[src/rtl/uart_pkg.sv]
// ---------------------------------------------------------------------------
// uart_pkg
// Shared UART definitions used by both the receiver and the transmitter:
//   - default frame geometry (data bits, oversample ticks per bit)
//   - receiver FSM state enumeration
//   - small helpers for the oversample counter compare points
// No ports (package).
// ---------------------------------------------------------------------------
package uart_pkg;

  localparam int DEFAULT_DATA_BITS       = 8;
  localparam int DEFAULT_OVERSAMPLE_RATE = 16;

  typedef enum logic [2:0] {
    ST_IDLE  = 3'd0,
    ST_START = 3'd1,
    ST_DATA  = 3'd2,
    ST_STOP  = 3'd3,
    ST_BREAK = 3'd4
  } uart_state_e;

  // Tick count at which the centre of the start bit is reached, counted
  // from the tick on which the falling edge was first seen.
  function automatic int mid_bit_tick(input int oversample_rate);
    return oversample_rate / 2 - 1;
  endfunction

  // Tick count marking one full bit period.
  function automatic int full_bit_tick(input int oversample_rate);
    return oversample_rate - 1;
  endfunction

endpackage

[src/rtl/uart_rx_if.sv]
// ---------------------------------------------------------------------------
// uart_rx_if
// Consumer-side bus of the UART receiver.
//   o_data      : received word, valid while o_valid is high
//   o_valid     : word available, held until accepted
//   i_ready     : consumer accepts o_data when o_valid && i_ready
//   o_frame_err : one-cycle pulse, stop bit sampled low
//   o_overrun   : one-cycle pulse, completed word dropped (o_valid still set)
// Modports:
//   master : the receiver (drives data/valid/flags, reads ready)
//   slave  : the consumer (reads data/valid/flags, drives ready)
// ---------------------------------------------------------------------------
interface uart_rx_if
  import uart_pkg::*;
#(
  parameter int P_DATA_BITS = DEFAULT_DATA_BITS
);

  logic [P_DATA_BITS-1:0] o_data;
  logic                   o_valid;
  logic                   i_ready;
  logic                   o_frame_err;
  logic                   o_overrun;

  modport master (
    output o_data,
    output o_valid,
    output o_frame_err,
    output o_overrun,
    input  i_ready
  );

  modport slave (
    input  o_data,
    input  o_valid,
    input  o_frame_err,
    input  o_overrun,
    output i_ready
  );

endinterface

[src/rtl/uart_sync_2ff.sv]
// ---------------------------------------------------------------------------
// uart_sync_2ff
// Two-flop synchronizer for a single asynchronous input bit.
// Ports:
//   i_sys_clk   : destination clock
//   i_sys_rst_n : asynchronous active-low reset, loads P_RESET_VAL
//   i_d         : asynchronous input
//   o_q         : synchronized output (two clock cycles of latency)
// ---------------------------------------------------------------------------
module uart_sync_2ff #(
  parameter logic P_RESET_VAL = 1'b1
) (
  input  logic i_sys_clk,
  input  logic i_sys_rst_n,
  input  logic i_d,
  output logic o_q
);

  logic r_meta;
  logic r_sync;

  // Reset to the idle level of the line so no false start is seen when
  // reset is released.
  always_ff @(posedge i_sys_clk or negedge i_sys_rst_n) begin
    if (!i_sys_rst_n) begin
      r_meta <= P_RESET_VAL;
      r_sync <= P_RESET_VAL;
    end else begin
      r_meta <= i_d;
      r_sync <= r_meta;
    end
  end

  assign o_q = r_sync;

endmodule

[src/rtl/uart_rx.sv]
// ---------------------------------------------------------------------------
// uart_rx
// Oversampling UART receiver: P_DATA_BITS data bits, LSB first, no parity,
// one stop bit. The line is synchronized, the start bit is validated at its
// centre, and every following bit is sampled once per P_OVERSAMPLE_RATE
// ticks. Completed words are offered on a valid/ready bus.
// Ports:
//   i_sys_clk         : system clock, rising edge
//   i_sys_rst_n       : asynchronous active-low reset
//   i_oversample_tick : one-cycle strobe at P_OVERSAMPLE_RATE x baud
//   i_rx              : asynchronous serial line, idle high
//   o_busy            : high whenever the FSM is not in IDLE
//   rx_bus            : uart_rx_if.master (o_data/o_valid/i_ready,
//                       o_frame_err, o_overrun)
// ---------------------------------------------------------------------------
module uart_rx
  import uart_pkg::*;
#(
  parameter int P_DATA_BITS       = DEFAULT_DATA_BITS,
  parameter int P_OVERSAMPLE_RATE = DEFAULT_OVERSAMPLE_RATE
) (
  input  logic      i_sys_clk,
  input  logic      i_sys_rst_n,
  input  logic      i_oversample_tick,
  input  logic      i_rx,
  output logic      o_busy,
  uart_rx_if.master rx_bus
);

  localparam int C_TICK_W = $clog2(P_OVERSAMPLE_RATE);
  localparam int C_BIT_W  = $clog2(P_DATA_BITS + 1);

  localparam logic [C_TICK_W-1:0] C_TICK_MID =
    C_TICK_W'(mid_bit_tick(P_OVERSAMPLE_RATE));
  localparam logic [C_TICK_W-1:0] C_TICK_END =
    C_TICK_W'(full_bit_tick(P_OVERSAMPLE_RATE));
  localparam logic [C_BIT_W-1:0]  C_BIT_LAST = C_BIT_W'(P_DATA_BITS - 1);

  // -------------------------------------------------------------------------
  // Input synchronizer
  // -------------------------------------------------------------------------
  logic w_rx_sync;

  uart_sync_2ff #(
    .P_RESET_VAL (1'b1)
  ) u_rx_sync (
    .i_sys_clk   (i_sys_clk),
    .i_sys_rst_n (i_sys_rst_n),
    .i_d         (i_rx),
    .o_q         (w_rx_sync)
  );

  // -------------------------------------------------------------------------
  // Receive FSM
  // -------------------------------------------------------------------------
  uart_state_e            r_state;
  uart_state_e            w_state_next;
  logic [C_TICK_W-1:0]    r_tick_cnt;
  logic [C_TICK_W-1:0]    w_tick_cnt_next;
  logic [C_BIT_W-1:0]     r_bit_cnt;
  logic [C_BIT_W-1:0]     w_bit_cnt_next;
  logic [P_DATA_BITS-1:0] r_shift;
  logic [P_DATA_BITS-1:0] w_shift_next;
  logic                   w_frame_done;
  logic                   w_frame_bad;

  always_ff @(posedge i_sys_clk or negedge i_sys_rst_n) begin
    if (!i_sys_rst_n) begin
      r_state    <= ST_IDLE;
      r_tick_cnt <= '0;
      r_bit_cnt  <= '0;
      r_shift    <= '0;
    end else begin
      r_state    <= w_state_next;
      r_tick_cnt <= w_tick_cnt_next;
      r_bit_cnt  <= w_bit_cnt_next;
      r_shift    <= w_shift_next;
    end
  end

  always_comb begin
    w_state_next    = r_state;
    w_tick_cnt_next = r_tick_cnt;
    w_bit_cnt_next  = r_bit_cnt;
    w_shift_next    = r_shift;
    w_frame_done    = 1'b0;
    w_frame_bad     = 1'b0;

    // Nothing moves between ticks, so a stalled baud generator freezes the
    // receiver exactly where it is.
    if (i_oversample_tick) begin
      case (r_state)
        ST_IDLE: begin
          if (!w_rx_sync) begin
            w_state_next    = ST_START;
            w_tick_cnt_next = '0;
          end
        end

        ST_START: begin
          if (r_tick_cnt == C_TICK_MID) begin
            w_tick_cnt_next = '0;
            w_bit_cnt_next  = '0;
            // A line that is high again at mid start bit was a glitch.
            w_state_next    = w_rx_sync ? ST_IDLE : ST_DATA;
          end else begin
            w_tick_cnt_next = r_tick_cnt + 1'b1;
          end
        end

        ST_DATA: begin
          if (r_tick_cnt == C_TICK_END) begin
            w_tick_cnt_next = '0;
            // LSB arrives first: shift in at the top so that after the last
            // bit the first one has reached bit 0.
            w_shift_next    = {w_rx_sync, r_shift[P_DATA_BITS-1:1]};
            if (r_bit_cnt == C_BIT_LAST) begin
              w_bit_cnt_next = '0;
              w_state_next   = ST_STOP;
            end else begin
              w_bit_cnt_next = r_bit_cnt + 1'b1;
            end
          end else begin
            w_tick_cnt_next = r_tick_cnt + 1'b1;
          end
        end

        ST_STOP: begin
          if (r_tick_cnt == C_TICK_END) begin
            w_tick_cnt_next = '0;
            if (w_rx_sync) begin
              w_frame_done = 1'b1;
              w_state_next = ST_IDLE;
            end else begin
              w_frame_bad  = 1'b1;
              w_state_next = ST_BREAK;
            end
          end else begin
            w_tick_cnt_next = r_tick_cnt + 1'b1;
          end
        end

        ST_BREAK: begin
          // A held-low line must return high before a new start is accepted,
          // otherwise a break would be decoded as a stream of 0x00 frames.
          if (w_rx_sync) begin
            w_state_next = ST_IDLE;
          end
        end

        default: begin
          w_state_next    = ST_IDLE;
          w_tick_cnt_next = '0;
          w_bit_cnt_next  = '0;
        end
      endcase
    end
  end

  assign o_busy = (r_state != ST_IDLE);

  // -------------------------------------------------------------------------
  // Output holding register and status pulses
  // -------------------------------------------------------------------------
  logic [P_DATA_BITS-1:0] r_data;
  logic                   r_valid;
  logic                   r_frame_err;
  logic                   r_overrun;
  logic                   w_accept;
  logic                   w_load;

  assign w_accept = r_valid & rx_bus.i_ready;
  // A word handed over in the same cycle frees the register for the new one.
  assign w_load   = w_frame_done & (~r_valid | rx_bus.i_ready);

  always_ff @(posedge i_sys_clk or negedge i_sys_rst_n) begin
    if (!i_sys_rst_n) begin
      r_data      <= '0;
      r_valid     <= 1'b0;
      r_frame_err <= 1'b0;
      r_overrun   <= 1'b0;
    end else begin
      r_frame_err <= w_frame_bad;
      // The held word wins: the newly completed one is dropped.
      r_overrun   <= w_frame_done & r_valid & ~rx_bus.i_ready;
      if (w_load) begin
        r_data  <= r_shift;
        r_valid <= 1'b1;
      end else if (w_accept) begin
        r_valid <= 1'b0;
      end
    end
  end

  assign rx_bus.o_data      = r_data;
  assign rx_bus.o_valid     = r_valid;
  assign rx_bus.o_frame_err = r_frame_err;
  assign rx_bus.o_overrun   = r_overrun;

endmodule

[src/flat_wrapper.sv]
// flat-port wrapper written by rule: the top's interface ports become plain ports
module uart_rx_flat import uart_pkg::*;
#(
  parameter int P_DATA_BITS       = DEFAULT_DATA_BITS,
  parameter int P_OVERSAMPLE_RATE = DEFAULT_OVERSAMPLE_RATE
)
  (i_sys_clk, i_sys_rst_n, i_oversample_tick, i_rx, o_busy, rx_bus_o_data, rx_bus_o_valid, rx_bus_o_frame_err, rx_bus_o_overrun, rx_bus_i_ready);
  uart_rx_if #(.P_DATA_BITS(P_DATA_BITS)) rx_bus_i ();
  input  logic i_sys_clk;
  input  logic i_sys_rst_n;
  input  logic i_oversample_tick;
  input  logic i_rx;
  output logic o_busy;
  output wire logic [$bits(rx_bus_i.o_data)-1:0] rx_bus_o_data;
  output wire logic [$bits(rx_bus_i.o_valid)-1:0] rx_bus_o_valid;
  output wire logic [$bits(rx_bus_i.o_frame_err)-1:0] rx_bus_o_frame_err;
  output wire logic [$bits(rx_bus_i.o_overrun)-1:0] rx_bus_o_overrun;
  input wire logic [$bits(rx_bus_i.i_ready)-1:0] rx_bus_i_ready;
  assign rx_bus_o_data = rx_bus_i.o_data;
  assign rx_bus_o_valid = rx_bus_i.o_valid;
  assign rx_bus_o_frame_err = rx_bus_i.o_frame_err;
  assign rx_bus_o_overrun = rx_bus_i.o_overrun;
  assign rx_bus_i.i_ready = rx_bus_i_ready;
  uart_rx #(.P_DATA_BITS(P_DATA_BITS), .P_OVERSAMPLE_RATE(P_OVERSAMPLE_RATE)) u_core (.i_sys_clk(i_sys_clk), .i_sys_rst_n(i_sys_rst_n), .i_oversample_tick(i_oversample_tick), .i_rx(i_rx), .o_busy(o_busy), .rx_bus(rx_bus_i));
endmodule
[config.mk]
export PLATFORM = ihp-sg13g2
export DESIGN_NAME = uart_rx_flat
export DESIGN_NICKNAME = d
export VERILOG_FILES = /design/src/rtl/uart_pkg.sv /design/src/rtl/uart_rx_if.sv /design/src/rtl/uart_sync_2ff.sv /design/src/rtl/uart_rx.sv /design/src/flat_wrapper.sv
export SDC_FILE = /design/constraint.sdc
export NUM_CORES = 1
export LEC_CHECK = 0
export ABC_AREA = 1
export BUFFER_PORTS_ARGS = -buffer_cell sg13g2_buf_4
export CORE_ASPECT_RATIO = 1.2
export CORE_UTILIZATION = 57
export DETAILED_ROUTE_END_ITERATION = 8
export HOLD_SLACK_MARGIN = 0.08
export PLACE_DENSITY = 0.81
export SYNTH_ARGS = -nofsm -noshare
export SYNTH_HDL_FRONTEND = slang
export SYNTH_SLANG_ARGS = --single-unit
export TNS_END_PERCENT = 30
[constraint.sdc]
create_clock -name i_sys_clk -period 1.4 [get_ports i_sys_clk]
set_input_delay 0.42 -clock i_sys_clk [delete_from_list [all_inputs] [get_ports i_sys_clk]]
set_output_delay 0.42 -clock i_sys_clk [all_outputs]
set_load 0.05 [all_outputs]
==> qor.json, run 1 <==
{
  "status": {
    "run_status": "complete, no violations"
  },
  "synthesis": {
    "yosysWarningCount": 1,
    "synth_area_per_cell_um2": 15.8,
    "share_of_synthesized_area_occupied_by_flip_flops_and_latches_pct": 58.8,
    "synth.ff_latch_count": 32,
    "yosysUniqueCellTypes": 19,
    "post_synthesis_instance_total": 169,
    "synth_fp_nets": 174,
    "synthesis.area_mm2": 0.00267
  },
  "timing": {
    "setup_repair_after_global_routing_missed_its_margin": "false",
    "skew_ns": 0.00399,
    "slew_headroom_pct": 86.9,
    "final_setup_violations": 0,
    "pins_over_their_fanout_limit": 0,
    "hold_violations": 0,
    "tns_ns": 0,
    "maxClockFrequency_mhz": 790,
    "report.final.slew_viol_count": 0,
    "post-route-worst-setup-slack_ns": 0.134,
    "tightestPinTransition_ns": 0.328,
    "fin_crit_ns": 1.27,
    "min_period_over_period_pct": 90.5
  },
  "routing": {
    "route.vias.total": 1132,
    "post_drt_wl_per_cell_um": 19.8,
    "ant_nets": 0,
    "detailedRoute.firstPassIterationCount": 4,
    "wl_um": 3970,
    "post-route-drc-count": 0,
    "drtIter0Drc": 76,
    "detail_route.vias_per_cell": 5.66
  },
  "clock_tree": {
    "cts.sinks": 32,
    "worstSkewPairLatency_ns": 0.22,
    "cts.hold.buffers_added": 0,
    "post-cts-setup-buffer-count": 0,
    "cts.root.buffer_cell": "sg13g2_buf_4",
    "ctsHtreeMaxLevel": 3,
    "ctsResizeCount": 0,
    "clock_tree_from_tritoncts": "done",
    "num_cts_buffers": 9,
    "clk_path_buf_depth": 2,
    "clkSlewWorstSetupHoldPaths_ns": 0.04
  },
  "setup_path": {
    "r2r_cells": 9,
    "worst-r2r-setup-slack_ns": 0.13,
    "timing.critical_path.from_type": "flop",
    "cp_top_family": "simple AND/OR/NAND/NOR gates",
    "worst-endpoint-required_ns": 1.48,
    "worst_setup_path_endpoint": "u_core.rx_bus.o_data[1]",
    "setup.worst_path.class": "reg2reg",
    "critical_path.slowest_cell": "sg13g2_dfrbpq_1",
    "critPathBufInv": 1,
    "crit_chain": "nand2_2, nor2b_2, nand2_2, nor2_2, nand2_2, nor2_2, buf_1, nand2_1, o21ai_1",
    "slowest_delay_ns": 0.22,
    "critical_path.reg2reg.startpoint": "u_core.r_tick_cnt[0]",
    "cpMostUsedCell": "sg13g2_nand2_2",
    "worst-path-stages": 9,
    "worstReg2RegEnd": "u_core.rx_bus.o_data[1]",
    "worstSetupStartpoint": "u_core.r_tick_cnt[0]",
    "path_max_fanout": 7,
    "cp-end-kind": "flop",
    "worst-endpoint-arrival_ns": 1.34
  },
  "power": {
    "clk_network_pwr_share_pct": 18.8,
    "finalPower_mw": 2.34,
    "cellInternalPower_mw": 1.75,
    "pd_cells_mw_per_mm2": 764,
    "power.ir.vdd_worst_mv": 6.98,
    "power.share.switching_pct": 25.1,
    "netSwitchingPower_mw": 0.587,
    "power.leakage_nw": 103,
    "pwr-share-seq_pct": 60.5,
    "comb_power_share_pct": 20.7
  },
  "floorplanning": {
    "die_area_mm2": 0.0107,
    "num_io_pins": 17,
    "die_w_um": 97.4,
    "start_util_pct": 60.0,
    "floorplan.tapcells": 0,
    "floorplan.die.height_um": 110,
    "std_cell_rows": 19,
    "core_area_mm2": 0.00445
  },
  "min_path": {
    "worstHoldPathType": "reg2reg"
  },
  "cells_and_area": {
    "filler_cell_count": 223,
    "antenna_cells": 0,
    "final_core_util_pct": 68.8,
    "final_layout_size_suffix_gt1_share_pct": 19.5,
    "layout-area-overhead-vs-synth_pct": 14.7,
    "nets": 207
  },
  "grt": {
    "grt_antenna_before_repair": 0,
    "combined_global_route_utilization_of_all_metal_layers_pct": 6.03,
    "vias_in_the_first_global_route": 1101,
    "largest_net_degree_at_the_start_of_global_routing": 9,
    "global_route_wire_length_before_repair_um": 6800,
    "overflow_after_grt": 0
  },
  "flow_run": {
    "drv_cap": 0
  },
  "placement": {
    "total_half_perimeter_wirelength_after_legalization_and_detailed_placement_um": 2980,
    "preCtsSetupSlack_ns": 0.131,
    "port_buffers": 16,
    "gp_congestion": 0.461
  }
}
[logic make-up (layout without fill, tap and decap cells)]
group | count (synthesis) | count (layout) | share of synthesized area (%)
AO/OA/AOI/OAI | 24 | 24 | 8.30
flip-flops | 32 | 32 | 58.8
buffers and inverters | 27 | 58 | 6.39
AND/OR/NAND/NOR | 85 | 85 | 25.9
multiplexers | 1 | 1 | 0.680
[placed cells by master (no fill, tap or decap), drive strengths merged]
master / count
a21o: 1
a21oi: 9
and2: 1
buf: 33
dfrbpq: 32
inv: 25
mux2: 1
nand2: 46
nand3: 7
nand4: 1
nor2: 22
nor2b: 5
nor3: 3
o21ai: 14
[synth_stat cells]
cell type,count,share of area [%]
sg13g2_nand3_1,7,2.4
sg13g2_nor2b_1,3,1.0
sg13g2_inv_2,1,0.27
sg13g2_nor3_1,3,1.0
sg13g2_nand2_1,39,11
sg13g2_a21oi_1,9,3.1
sg13g2_buf_8,1,0.88
sg13g2_dfrbpq_1,32,59
sg13g2_buf_2,1,0.34
sg13g2_nor2b_2,2,0.95
sg13g2_o21ai_1,14,4.8
sg13g2_nor2_1,20,5.4
sg13g2_and2_1,1,0.34
sg13g2_nand4_1,1,0.41
sg13g2_a21o_1,1,0.48
sg13g2_nor2_2,2,0.82
sg13g2_mux2_1,1,0.68
sg13g2_nand2_2,7,2.9
sg13g2_inv_1,24,4.9
[registers in the layout, summed over array words and instances, names as in the netlist]
name,flops
u_core.rx_bus.o_data,8
u_core.rx_bus.o_frame_err,1
u_core.u_rx_sync.r_meta,1
u_core.r_shift,8
u_core.rx_bus.o_valid,1
u_core.r_state,3
u_core.r_bit_cnt,4
u_core.rx_bus.o_overrun,1
u_core.r_tick_cnt,4
u_core.u_rx_sync.o_q,1
[routing by layer]
metal	vias to the layer above	wire [µm]	global-route usage, %
Metal5	-	0	0
Metal4	0	190	0.0908
Metal3	40	1540	7.72
Metal2	475	2240	17.5
Metal1	617	-	-
[stage by stage]
| step | instance area, µm² | cells | hold slack [ns] |
|---|---|---|---|
| finish | 3060 | 200 | 0.199 |
| detailed placement | 2930 | 191 | 0.194 |
| CTS | 3060 | 200 | 0.201 |
| global route | 3060 | 200 | 0.206 |
| floorplan | 2670 | 169 | 0.184 |
| global placement | 2930 | 191 | 0.185 |
[power by group through the flow]
stage,registers (mW),logic [mW],clock network (mW)
6_report,1.41,0.484,0.439
5_1_grt,1.42,0.551,0.489
4_1_cts,1.41,0.484,0.451
3_5_place_dp,1.42,0.481,0
3_3_place_gp,1.42,0.461,0
2_1_floorplan,1.41,0.352,0
[how the worst min path moves through the flow]
stage	startpoint	endpoint	slack, ns	cells after the start
floorplan	u_core.u_rx_sync.r_meta	u_core.u_rx_sync.o_q	0.18	0
global placement	u_core.u_rx_sync.r_meta	u_core.u_rx_sync.o_q	0.18	0
detailed placement	u_core.u_rx_sync.r_meta	u_core.u_rx_sync.o_q	0.19	0
CTS	u_core.u_rx_sync.r_meta	u_core.u_rx_sync.o_q	0.20	0
global route	u_core.u_rx_sync.r_meta	u_core.u_rx_sync.o_q	0.21	0
finish	u_core.u_rx_sync.r_meta	u_core.u_rx_sync.o_q	0.20	0
[layout make-up]
| type | instances | area, µm² | share of cell area (%) |
|---|---|---|---|
| flip-flops and latches | 32 | 1570 | 51.2 |
| inverters | 25 | 138 | 4.51 |
| repair buffers | 24 | 294 | 9.61 |
| clock buffers | 9 | 131 | 4.27 |
| multi-input cells | 110 | 929 | 30.4 |
Note: power is estimated with default switching activity, not from simulation.
==> run 2, diff against run 1 <==
- ABC_AREA: 1 -> not set
==> qor.json, run 2 <==
{
  "status": {
    "run_status": "complete, no violations"
  },
  "timing": {
    "slew_headroom": {"value": 86.2, "unit": "%", "change": "-0.69 points"},
    "tightestPinTransition": {"value": 0.346, "unit": "ns", "change": "+0.0174 ns"},
    "setup_repair_after_global_routing_missed_its_margin": "true",
    "skew": {"value": 0.00318, "unit": "ns", "change": "-0.000808 ns"},
    "final_setup_violations": {"value": 0, "change": "unchanged"},
    "fin_crit": {"value": 1.33, "unit": "ns", "change": "+0.0667 ns"},
    "pins_over_their_fanout_limit": {"value": 0, "change": "unchanged"},
    "report.final.slew_viol_count": {"value": 0, "change": "unchanged"},
    "tns": {"value": 0, "unit": "ns", "change": "unchanged"},
    "min_period_over_period": {"value": 95.2, "unit": "%", "change": "+4.8 points"},
    "hold_violations": {"value": 0, "change": "unchanged"},
    "post-route-worst-setup-slack": {"value": 0.0669, "unit": "ns", "change": "-0.0667 ns"},
    "maxClockFrequency": {"value": 750, "unit": "MHz", "change": "-5.0%"}
  },
  "placement": {
    "preCtsSetupSlack": {"value": 0.101, "unit": "ns", "change": "-0.0303 ns"},
    "total_half_perimeter_wirelength_after_legalization_and_detailed_placement": {"value": 3050, "unit": "µm", "change": "+2.5%"},
    "port_buffers": {"value": 16, "change": "unchanged"},
    "gp_congestion": {"value": 0.455, "change": "-1.5%"}
  },
  "cells_and_area": {
    "area.sequential": {"value": 0.00157, "unit": "mm²", "change": "unchanged"},
    "antenna_cells": {"value": 0, "change": "unchanged"},
    "filler_cell_count": {"value": 191, "change": "-14%"},
    "final_layout_size_suffix_gt1_share": {"value": 16.7, "unit": "%", "change": "-2.8 points"},
    "nets": {"value": 175, "change": "-15%"},
    "most_common_library_cell_in_the_layout_ignoring_fill_and_taps": "sg13g2_dfrbpq_1",
    "final_core_util": {"value": 69.8, "unit": "%", "change": "+0.99 points"},
    "most-common-layout-cells": "sg13g2_dfrbpq_1, sg13g2_buf_4, sg13g2_mux2_1",
    "multi_input_area": {"value": 987, "unit": "µm²", "change": "+6.3%"},
    "layout-area-overhead-vs-synth_pct": 16.5
  },
  "floorplanning": {
    "std_cell_rows": {"value": 19, "change": "unchanged"},
    "die_w": {"value": 97.2, "unit": "µm", "change": "-0.28%"},
    "die_area": {"value": 0.0106, "unit": "mm²", "change": "-0.59%"},
    "floorplan.tapcells": {"value": 0, "change": "unchanged"},
    "floorplan.die.height": {"value": 110, "unit": "µm", "change": "-0.30%"},
    "num_io_pins": {"value": 17, "change": "unchanged"},
    "start_util": {"value": 59.9, "unit": "%", "change": "-0.066 points"},
    "core_area": {"value": 0.00441, "unit": "mm²", "change": "-0.78%"}
  },
  "synthesis": {
    "postSynth.topFlopCell": "sg13g2_dfrbpq_1",
    "basic_gate_share_of_the_synthesized_area_counting_and_or_nand_and_nor_cells": {"value": 15.4, "unit": "%", "change": "-10 points"},
    "synth_fp_nets": {"value": 139, "change": "-20%"},
    "share_of_synthesized_area_occupied_by_flip_flops_and_latches": {"value": 59.3, "unit": "%", "change": "+0.53 points"},
    "post_synth_mux_area_share": {"value": 13.0, "unit": "%", "change": "+12 points"},
    "synth.most_common_cell": "sg13g2_dfrbpq_1",
    "yosys.area_share.xor_xnor": {"value": 0.549, "unit": "%", "change": "+0.55 points"},
    "ys_top_cells_by_count": "sg13g2_dfrbpq_1, sg13g2_mux2_1, sg13g2_o21ai_1",
    "post_synthesis_instance_total": {"value": 134, "change": "-21%"},
    "synth.area.top_cells": "sg13g2_dfrbpq_1, sg13g2_mux2_1, sg13g2_o21ai_1",
    "synth_area_per_cell": {"value": 19.7, "unit": "µm²", "change": "+25%"},
    "synth-compound-area-share": {"value": 8.37, "unit": "%", "change": "+0.070 points"},
    "synth.ff_latch_count": {"value": 32, "change": "unchanged"},
    "synthesis.area": {"value": 0.00264, "unit": "mm²", "change": "-0.88%"},
    "netlist.area_leader.share": {"value": 59.3, "unit": "%", "change": "+0.53 points"},
    "yosysWarningCount": {"value": 1, "change": "unchanged"},
    "synthDominantAreaCellType": "sg13g2_dfrbpq_1",
    "synth_comb_area_leader": "simple AND/OR/NAND/NOR gates",
    "yosysUniqueCellTypes": {"value": 24, "change": "+5"}
  },
  "setup_path": {
    "worst-endpoint-arrival": {"value": 0.91, "unit": "ns", "change": "-0.43 ns"},
    "setup.worst_path.class": "reg2out",
    "worst-endpoint-required": {"value": 0.98, "unit": "ns", "change": "-0.50 ns"},
    "slowest_delay": {"value": 0.20, "unit": "ns", "change": "-0.02 ns"},
    "crit_chain": "buf_1, nor2_1, nand2b_1, buf_4",
    "cp-end-kind": "output port",
    "critical_path.slowest_cell": "sg13g2_dfrbpq_1",
    "timing.critical_path.from_type": "flop",
    "path_max_fanout": {"value": 7, "change": "unchanged"}
  },
  "clock_tree": {
    "clkSlewWorstSetupHoldPaths": {"value": 0.04, "unit": "ns", "change": "about the same"},
    "num_cts_buffers": {"value": 9, "change": "unchanged"},
    "worstSkewPairLatency": {"value": 0.22, "unit": "ns", "change": "about the same"},
    "cts.hold.buffers_added": {"value": 0, "change": "unchanged"},
    "ctsResizeCount": {"value": 0, "change": "unchanged"},
    "ctsHtreeMaxLevel": {"value": 3, "change": "unchanged"},
    "post-cts-setup-buffer-count": {"value": 0, "change": "unchanged"},
    "cts.root.buffer_cell": "sg13g2_buf_4",
    "clock_tree_from_tritoncts": "done",
    "cts.sinks": {"value": 32, "change": "unchanged"},
    "clk_path_buf_depth": {"value": 2, "change": "unchanged"}
  },
  "grt": {
    "overflow_after_grt": {"value": 0, "change": "unchanged"},
    "grt_antenna_before_repair": {"value": 0, "change": "unchanged"},
    "combined_global_route_utilization_of_all_metal_layers": {"value": 6.07, "unit": "%", "change": "+0.036 points"},
    "vias_in_the_first_global_route": {"value": 1072, "change": "-2.6%"},
    "largest_net_degree_at_the_start_of_global_routing": {"value": 9, "change": "unchanged"},
    "global_route_wire_length_before_repair": {"value": 6740, "unit": "µm", "change": "-0.96%"}
  },
  "routing": {
    "detailedRoute.firstPassIterationCount": {"value": 4, "change": "unchanged"},
    "drtIter0Drc": {"value": 121, "change": "+59%"},
    "post_drt_wl_per_cell": {"value": 24.2, "unit": "µm", "change": "+22%"},
    "detail_route.vias_per_cell": {"value": 6.38, "change": "+13%"},
    "post-route-drc-count": {"value": 0, "change": "unchanged"},
    "ant_nets": {"value": 0, "change": "unchanged"},
    "wl": {"value": 4070, "unit": "µm", "change": "+2.5%"},
    "route.vias.total": {"value": 1071, "change": "-5.4%"}
  },
  "power": {
    "finalPower": {"value": 2.22, "unit": "mW", "change": "-5.1%"},
    "power.leakage": {"value": 106, "unit": "nW", "change": "+2.9%"},
    "pd_cells": {"value": 720, "unit": "mW/mm²", "change": "-5.7%"},
    "power.ir.vdd_worst": {"value": 3.12, "unit": "mV", "change": "-55%"}
  },
  "min_path": {
    "worstHoldPathType": "reg2reg"
  },
  "flow_run": {
    "drv_cap": {"value": 0, "change": "unchanged"}
  }
}
[run 2: changes by cell type in the layout (fill, tap and decap cells not counted), moves of 3 or more]
cell             previous run  this run
sg13g2_mux2_1               1        19
sg13g2_o21ai_1             14        11
sg13g2_inv_1               24         9
sg13g2_nand2_1             39         9
sg13g2_nand2_2              7         0
sg13g2_nand2b_1             0         4
sg13g2_or2_1                0         4
sg13g2_a22oi_1              0         3
sg13g2_buf_1                6        11
sg13g2_a21oi_1              9         4
sg13g2_nor2_1              20        10
[run 2: cell families (layout without fill, tap and decap cells)]
| logic type | after synthesis | after routing |
|---|---|---|
| compound gates | 22 | 22 |
| xor+xnor | 1 | 1 |
| flops | 32 | 32 |
| buf+inv | 13 | 47 |
| mux | 19 | 19 |
| simple gates | 47 | 47 |
[run 2: path summary, 6_finish.rpt]
check                                        startpoint                       to  slack (ns)  cells after the start
worst min register to register  u_core.u_rx_sync.r_meta     u_core.u_rx_sync.o_q        0.20                      0
worst max-delay path                  u_core.r_state[1]                   o_busy        0.07                      4
worst max register to register        u_core.r_state[1]        u_core.r_state[0]        0.12                      6
worst min-delay path            u_core.u_rx_sync.r_meta     u_core.u_rx_sync.o_q        0.20                      0
min in group asynchronous                   i_sys_rst_n     u_core.r_tick_cnt[3]        0.41                      1
max in group asynchronous                   i_sys_rst_n  u_core.rx_bus.o_data[4]        0.70                      2
[run 2: metal layers]
layer | vias up | wire length, µm | track usage, %
Metal5 | - | 7 | 0
Metal4 | 5 | 90 | 0.228
Metal3 | 32 | 1630 | 8.23
Metal2 | 473 | 2340 | 16.9
Metal1 | 561 | - | -
[run 2: worst max-delay path, delay by kind of cell (launching register included)]
kind / cells / cell delay, ns
buffers and inverters: 2 / 0.24
flip-flops: 1 / 0.20
AND/OR/NAND/NOR: 2 / 0.25
[run 2: area by class of cell]
cell class	instances	share of cell area [%]
multi-input cells	89	32.1
flip-flops and latches	32	50.9
inverters	9	1.59
clock buffers	9	4.24
repair buffers	29	11.2
[run 2: stage by stage]
step	cell area [µm²]	cells	hold WS, ns
6_report	3080	168	0.198
3_3_place_gp	2950	159	0.184
4_1_cts	3080	168	0.198
2_1_floorplan	2640	134	0.184
5_1_grt	3080	168	0.205
3_5_place_dp	2950	159	0.188
[run 2: report_power, final]
part           switching [mW]  internal, mW
sequential             0.0865          1.36
combinational           0.181         0.156
clock                   0.201         0.234
total                   0.469          1.75
==> run 3, diff against run 2 <==
- CORE_ASPECT_RATIO: 1.2 -> not set
- MAX_ROUTING_LAYER: not set -> Metal4
==> qor.json, run 3 (synthesis results as in run 2) <==
{
  "cells_and_area": {
    "most-common-layout-cells": "sg13g2_dfrbpq_1, sg13g2_mux2_1, sg13g2_buf_4",
    "final_layout_size_suffix_gt1_share": {"value": 17.1, "unit": "%", "change": "+0.39 points"},
    "antenna_cells": {"value": 0, "change": "unchanged"},
    "layout-area-overhead-vs-synth_pct": 15.0,
    "nets": {"value": 177, "change": "+1.1%"},
    "final_core_util": {"value": 69.9, "unit": "%", "change": "+0.10 points"},
    "final_design_area_no_fill": {"value": 0.00304, "unit": "mm²", "change": "-1.3%"},
    "most_common_library_cell_in_the_layout_ignoring_fill_and_taps": "sg13g2_dfrbpq_1"
  },
  "routing": {
    "detail_route.vias_per_cell": {"value": 6.43, "change": "+0.85%"},
    "wl_metal4": {"value": 171, "unit": "µm", "change": "+90%"},
    "detailedRoute.firstPassIterationCount": {"value": 4, "change": "unchanged"},
    "drtIter0Drc": {"value": 133, "change": "+9.9%"},
    "ant_nets": {"value": 0, "change": "unchanged"},
    "post-route-drc-count": {"value": 0, "change": "unchanged"},
    "routed-wl-metal3": {"value": 1660, "unit": "µm", "change": "+2.0%"},
    "route.vias.total": {"value": 1093, "change": "+2.1%"},
    "metal2Wirelength": {"value": 2100, "unit": "µm", "change": "-10%"},
    "wl": {"value": 3940, "unit": "µm", "change": "-3.2%"},
    "post_drt_wl_per_cell": {"value": 23.2, "unit": "µm", "change": "-4.3%"}
  },
  "status": {
    "run_status": "complete, no violations"
  },
  "timing": {
    "skew": {"value": 0.00630, "unit": "ns", "change": "+0.00312 ns"},
    "maxClockFrequency": {"value": 773, "unit": "MHz", "change": "+3.0%"},
    "final_setup_violations": {"value": 0, "change": "unchanged"},
    "tns": {"value": 0, "unit": "ns", "change": "unchanged"},
    "setup_repair_after_global_routing_missed_its_margin": "false",
    "slew_headroom": {"value": 84.1, "unit": "%", "change": "-2.2 points"},
    "report.final.slew_viol_count": {"value": 0, "change": "unchanged"},
    "post-route-worst-setup-slack": {"value": 0.106, "unit": "ns", "change": "+0.0393 ns"},
    "pins_over_their_fanout_limit": {"value": 0, "change": "unchanged"},
    "min_period_over_period": {"value": 92.4, "unit": "%", "change": "-2.8 points"},
    "tightestPinTransition": {"value": 0.400, "unit": "ns", "change": "+0.0539 ns"},
    "fin_crit": {"value": 1.29, "unit": "ns", "change": "-0.0393 ns"},
    "hold_violations": {"value": 0, "change": "unchanged"}
  },
  "floorplanning": {
    "floorplan.die.height": {"value": 103, "unit": "µm", "change": "-5.9%"},
    "num_io_pins": {"value": 17, "change": "unchanged"},
    "floorplan.tapcells": {"value": 0, "change": "unchanged"},
    "std_cell_rows": {"value": 17, "change": "-2"},
    "die_w": {"value": 103, "unit": "µm", "change": "+6.1%"},
    "start_util": {"value": 60.8, "unit": "%", "change": "+0.87 points"},
    "die_area": {"value": 0.0106, "unit": "mm²", "change": "-0.19%"},
    "core_area": {"value": 0.00435, "unit": "mm²", "change": "-1.4%"}
  },
  "setup_path": {
    "timing.critical_path.from_type": "flop",
    "cp-end-kind": "flop",
    "setup.worst_path.class": "reg2reg",
    "path_max_fanout": {"value": 6, "change": "-1"},
    "worst-endpoint-arrival": {"value": 1.40, "unit": "ns", "change": "+0.49 ns"},
    "worst-endpoint-required": {"value": 1.51, "unit": "ns", "change": "+0.53 ns"}
  },
  "clock_tree": {
    "ctsHtreeMaxLevel": {"value": 3, "change": "unchanged"},
    "cts.root.buffer_cell": "sg13g2_buf_2",
    "worstSkewPairLatency": {"value": 0.23, "unit": "ns", "change": "about the same"},
    "num_cts_buffers": {"value": 9, "change": "unchanged"},
    "cts.hold.buffers_added": {"value": 0, "change": "unchanged"},
    "clkSlewWorstSetupHoldPaths": {"value": 0.05, "unit": "ns", "change": "about the same"},
    "clock_tree_from_tritoncts": "done",
    "clk_path_buf_depth": {"value": 2, "change": "unchanged"},
    "cts.sinks": {"value": 32, "change": "unchanged"}
  },
  "min_path": {
    "worstHoldPathType": "reg2reg"
  },
  "power": {
    "power.leakage": {"value": 101, "unit": "nW", "change": "-4.4%"},
    "netSwitchingPower": {"value": 0.454, "unit": "mW", "change": "-3.1%"},
    "power.share.switching": {"value": 21.7, "unit": "%", "change": "+0.54 points"},
    "clk_network_pwr_share": {"value": 14.6, "unit": "%", "change": "-5.0 points"},
    "finalPower": {"value": 2.10, "unit": "mW", "change": "-5.5%"},
    "power.ir.vdd_worst": {"value": 4.08, "unit": "mV", "change": "+31%"},
    "pd_cells": {"value": 689, "unit": "mW/mm²", "change": "-4.3%"},
    "cellInternalPower": {"value": 1.64, "unit": "mW", "change": "-6.2%"},
    "comb_power_share": {"value": 17.0, "unit": "%", "change": "+1.8 points"},
    "pwr-share-seq": {"value": 68.4, "unit": "%", "change": "+3.2 points"}
  },
  "grt": {
    "vias_in_the_first_global_route": {"value": 1024, "change": "-4.5%"},
    "grt_antenna_before_repair": {"value": 0, "change": "unchanged"},
    "combined_global_route_utilization_of_all_metal_layers": {"value": 7.93, "unit": "%", "change": "+1.9 points"},
    "global_route_wire_length_before_repair": {"value": 6420, "unit": "µm", "change": "-4.7%"},
    "overflow_after_grt": {"value": 0, "change": "unchanged"},
    "largest_net_degree_at_the_start_of_global_routing": {"value": 9, "change": "unchanged"}
  },
  "placement": {
    "postPlaceCellArea": {"value": 0.00295, "unit": "mm²", "change": "about the same"},
    "port_buffers": {"value": 16, "change": "unchanged"},
    "gp_congestion": {"value": 0.565, "change": "+24%"},
    "total_half_perimeter_wirelength_after_legalization_and_detailed_placement": {"value": 3060, "unit": "µm", "change": "+0.30%"},
    "preCtsSetupSlack": {"value": 0.117, "unit": "ns", "change": "+0.0164 ns"}
  },
  "flow_run": {
    "drv_cap": {"value": 0, "change": "unchanged"}
  }
}
run 3: power by group through the flow:
stage	Clock (mW)	Sequential [mW]	Combinational, mW
finish	0.307	1.43	0.355
global route	0.357	1.44	0.397
CTS	0.315	1.43	0.347
detailed placement	0	1.45	0.345
global placement	0	1.45	0.330
floorplan	0	1.43	0.255
run 3: layout make-up:
| class | count | area (µm²) |
|---|---|---|
| flip-flops and latches | 32 | 1570 |
| fillers | 182 | 1310 |
| multi-input cells | 89 | 991 |
| repair buffers | 31 | 350 |
| clock buffers | 9 | 81.6 |
| inverters | 9 | 49.0 |
run 3: stage by stage:
step	hold slack (ns)	std cells
final	0.204	170
after detailed placement	0.192	160
after CTS	0.201	169
after floorplan	0.184	134
after global placement	0.186	160
after global routing	0.205	170
run 3: critical path, cell delays in order (launching register included):
cell,delay (ns)
sg13g2_dfrbpq_1,0.22
sg13g2_buf_1,0.16
sg13g2_or2_1,0.14
sg13g2_o21ai_1,0.07
sg13g2_a221oi_1,0.27
sg13g2_mux2_1,0.24
sg13g2_nor2b_1,0.06
run 3: final timing paths:
kind,startpoint,endpoint,slack [ns],depth (start not counted)
worst max-delay path,u_core.r_state[0],u_core.r_state[0],0.11,6
worst min-delay path,u_core.u_rx_sync.r_meta,u_core.u_rx_sync.o_q,0.20,0
worst max register to register,u_core.r_state[0],u_core.r_state[0],0.11,6
worst min register to register,u_core.u_rx_sync.r_meta,u_core.u_rx_sync.o_q,0.20,0
max in group asynchronous,i_sys_rst_n,u_core.rx_bus.o_data[7],0.73,2
min in group asynchronous,i_sys_rst_n,u_core.r_bit_cnt[2],0.38,1
run 3: repair_timing:
| item | 4_1_cts | 5_1_grt |
|---|---|---|
| endpoints found under the setup margin | 0 | 1 |
| endpoints found under the hold margin | 0 | 0 |
| gates resized for setup | 0 | 1 |
| setup buffers | 0 | 1 |
run 3: per-layer routing:
metal | GRT usage (%) | part of all wire [%]
Metal2 | 15.8 | 53
Metal3 | 7.98 | 42
Metal4 | 0 | 4.3
Metal5 | - | 0
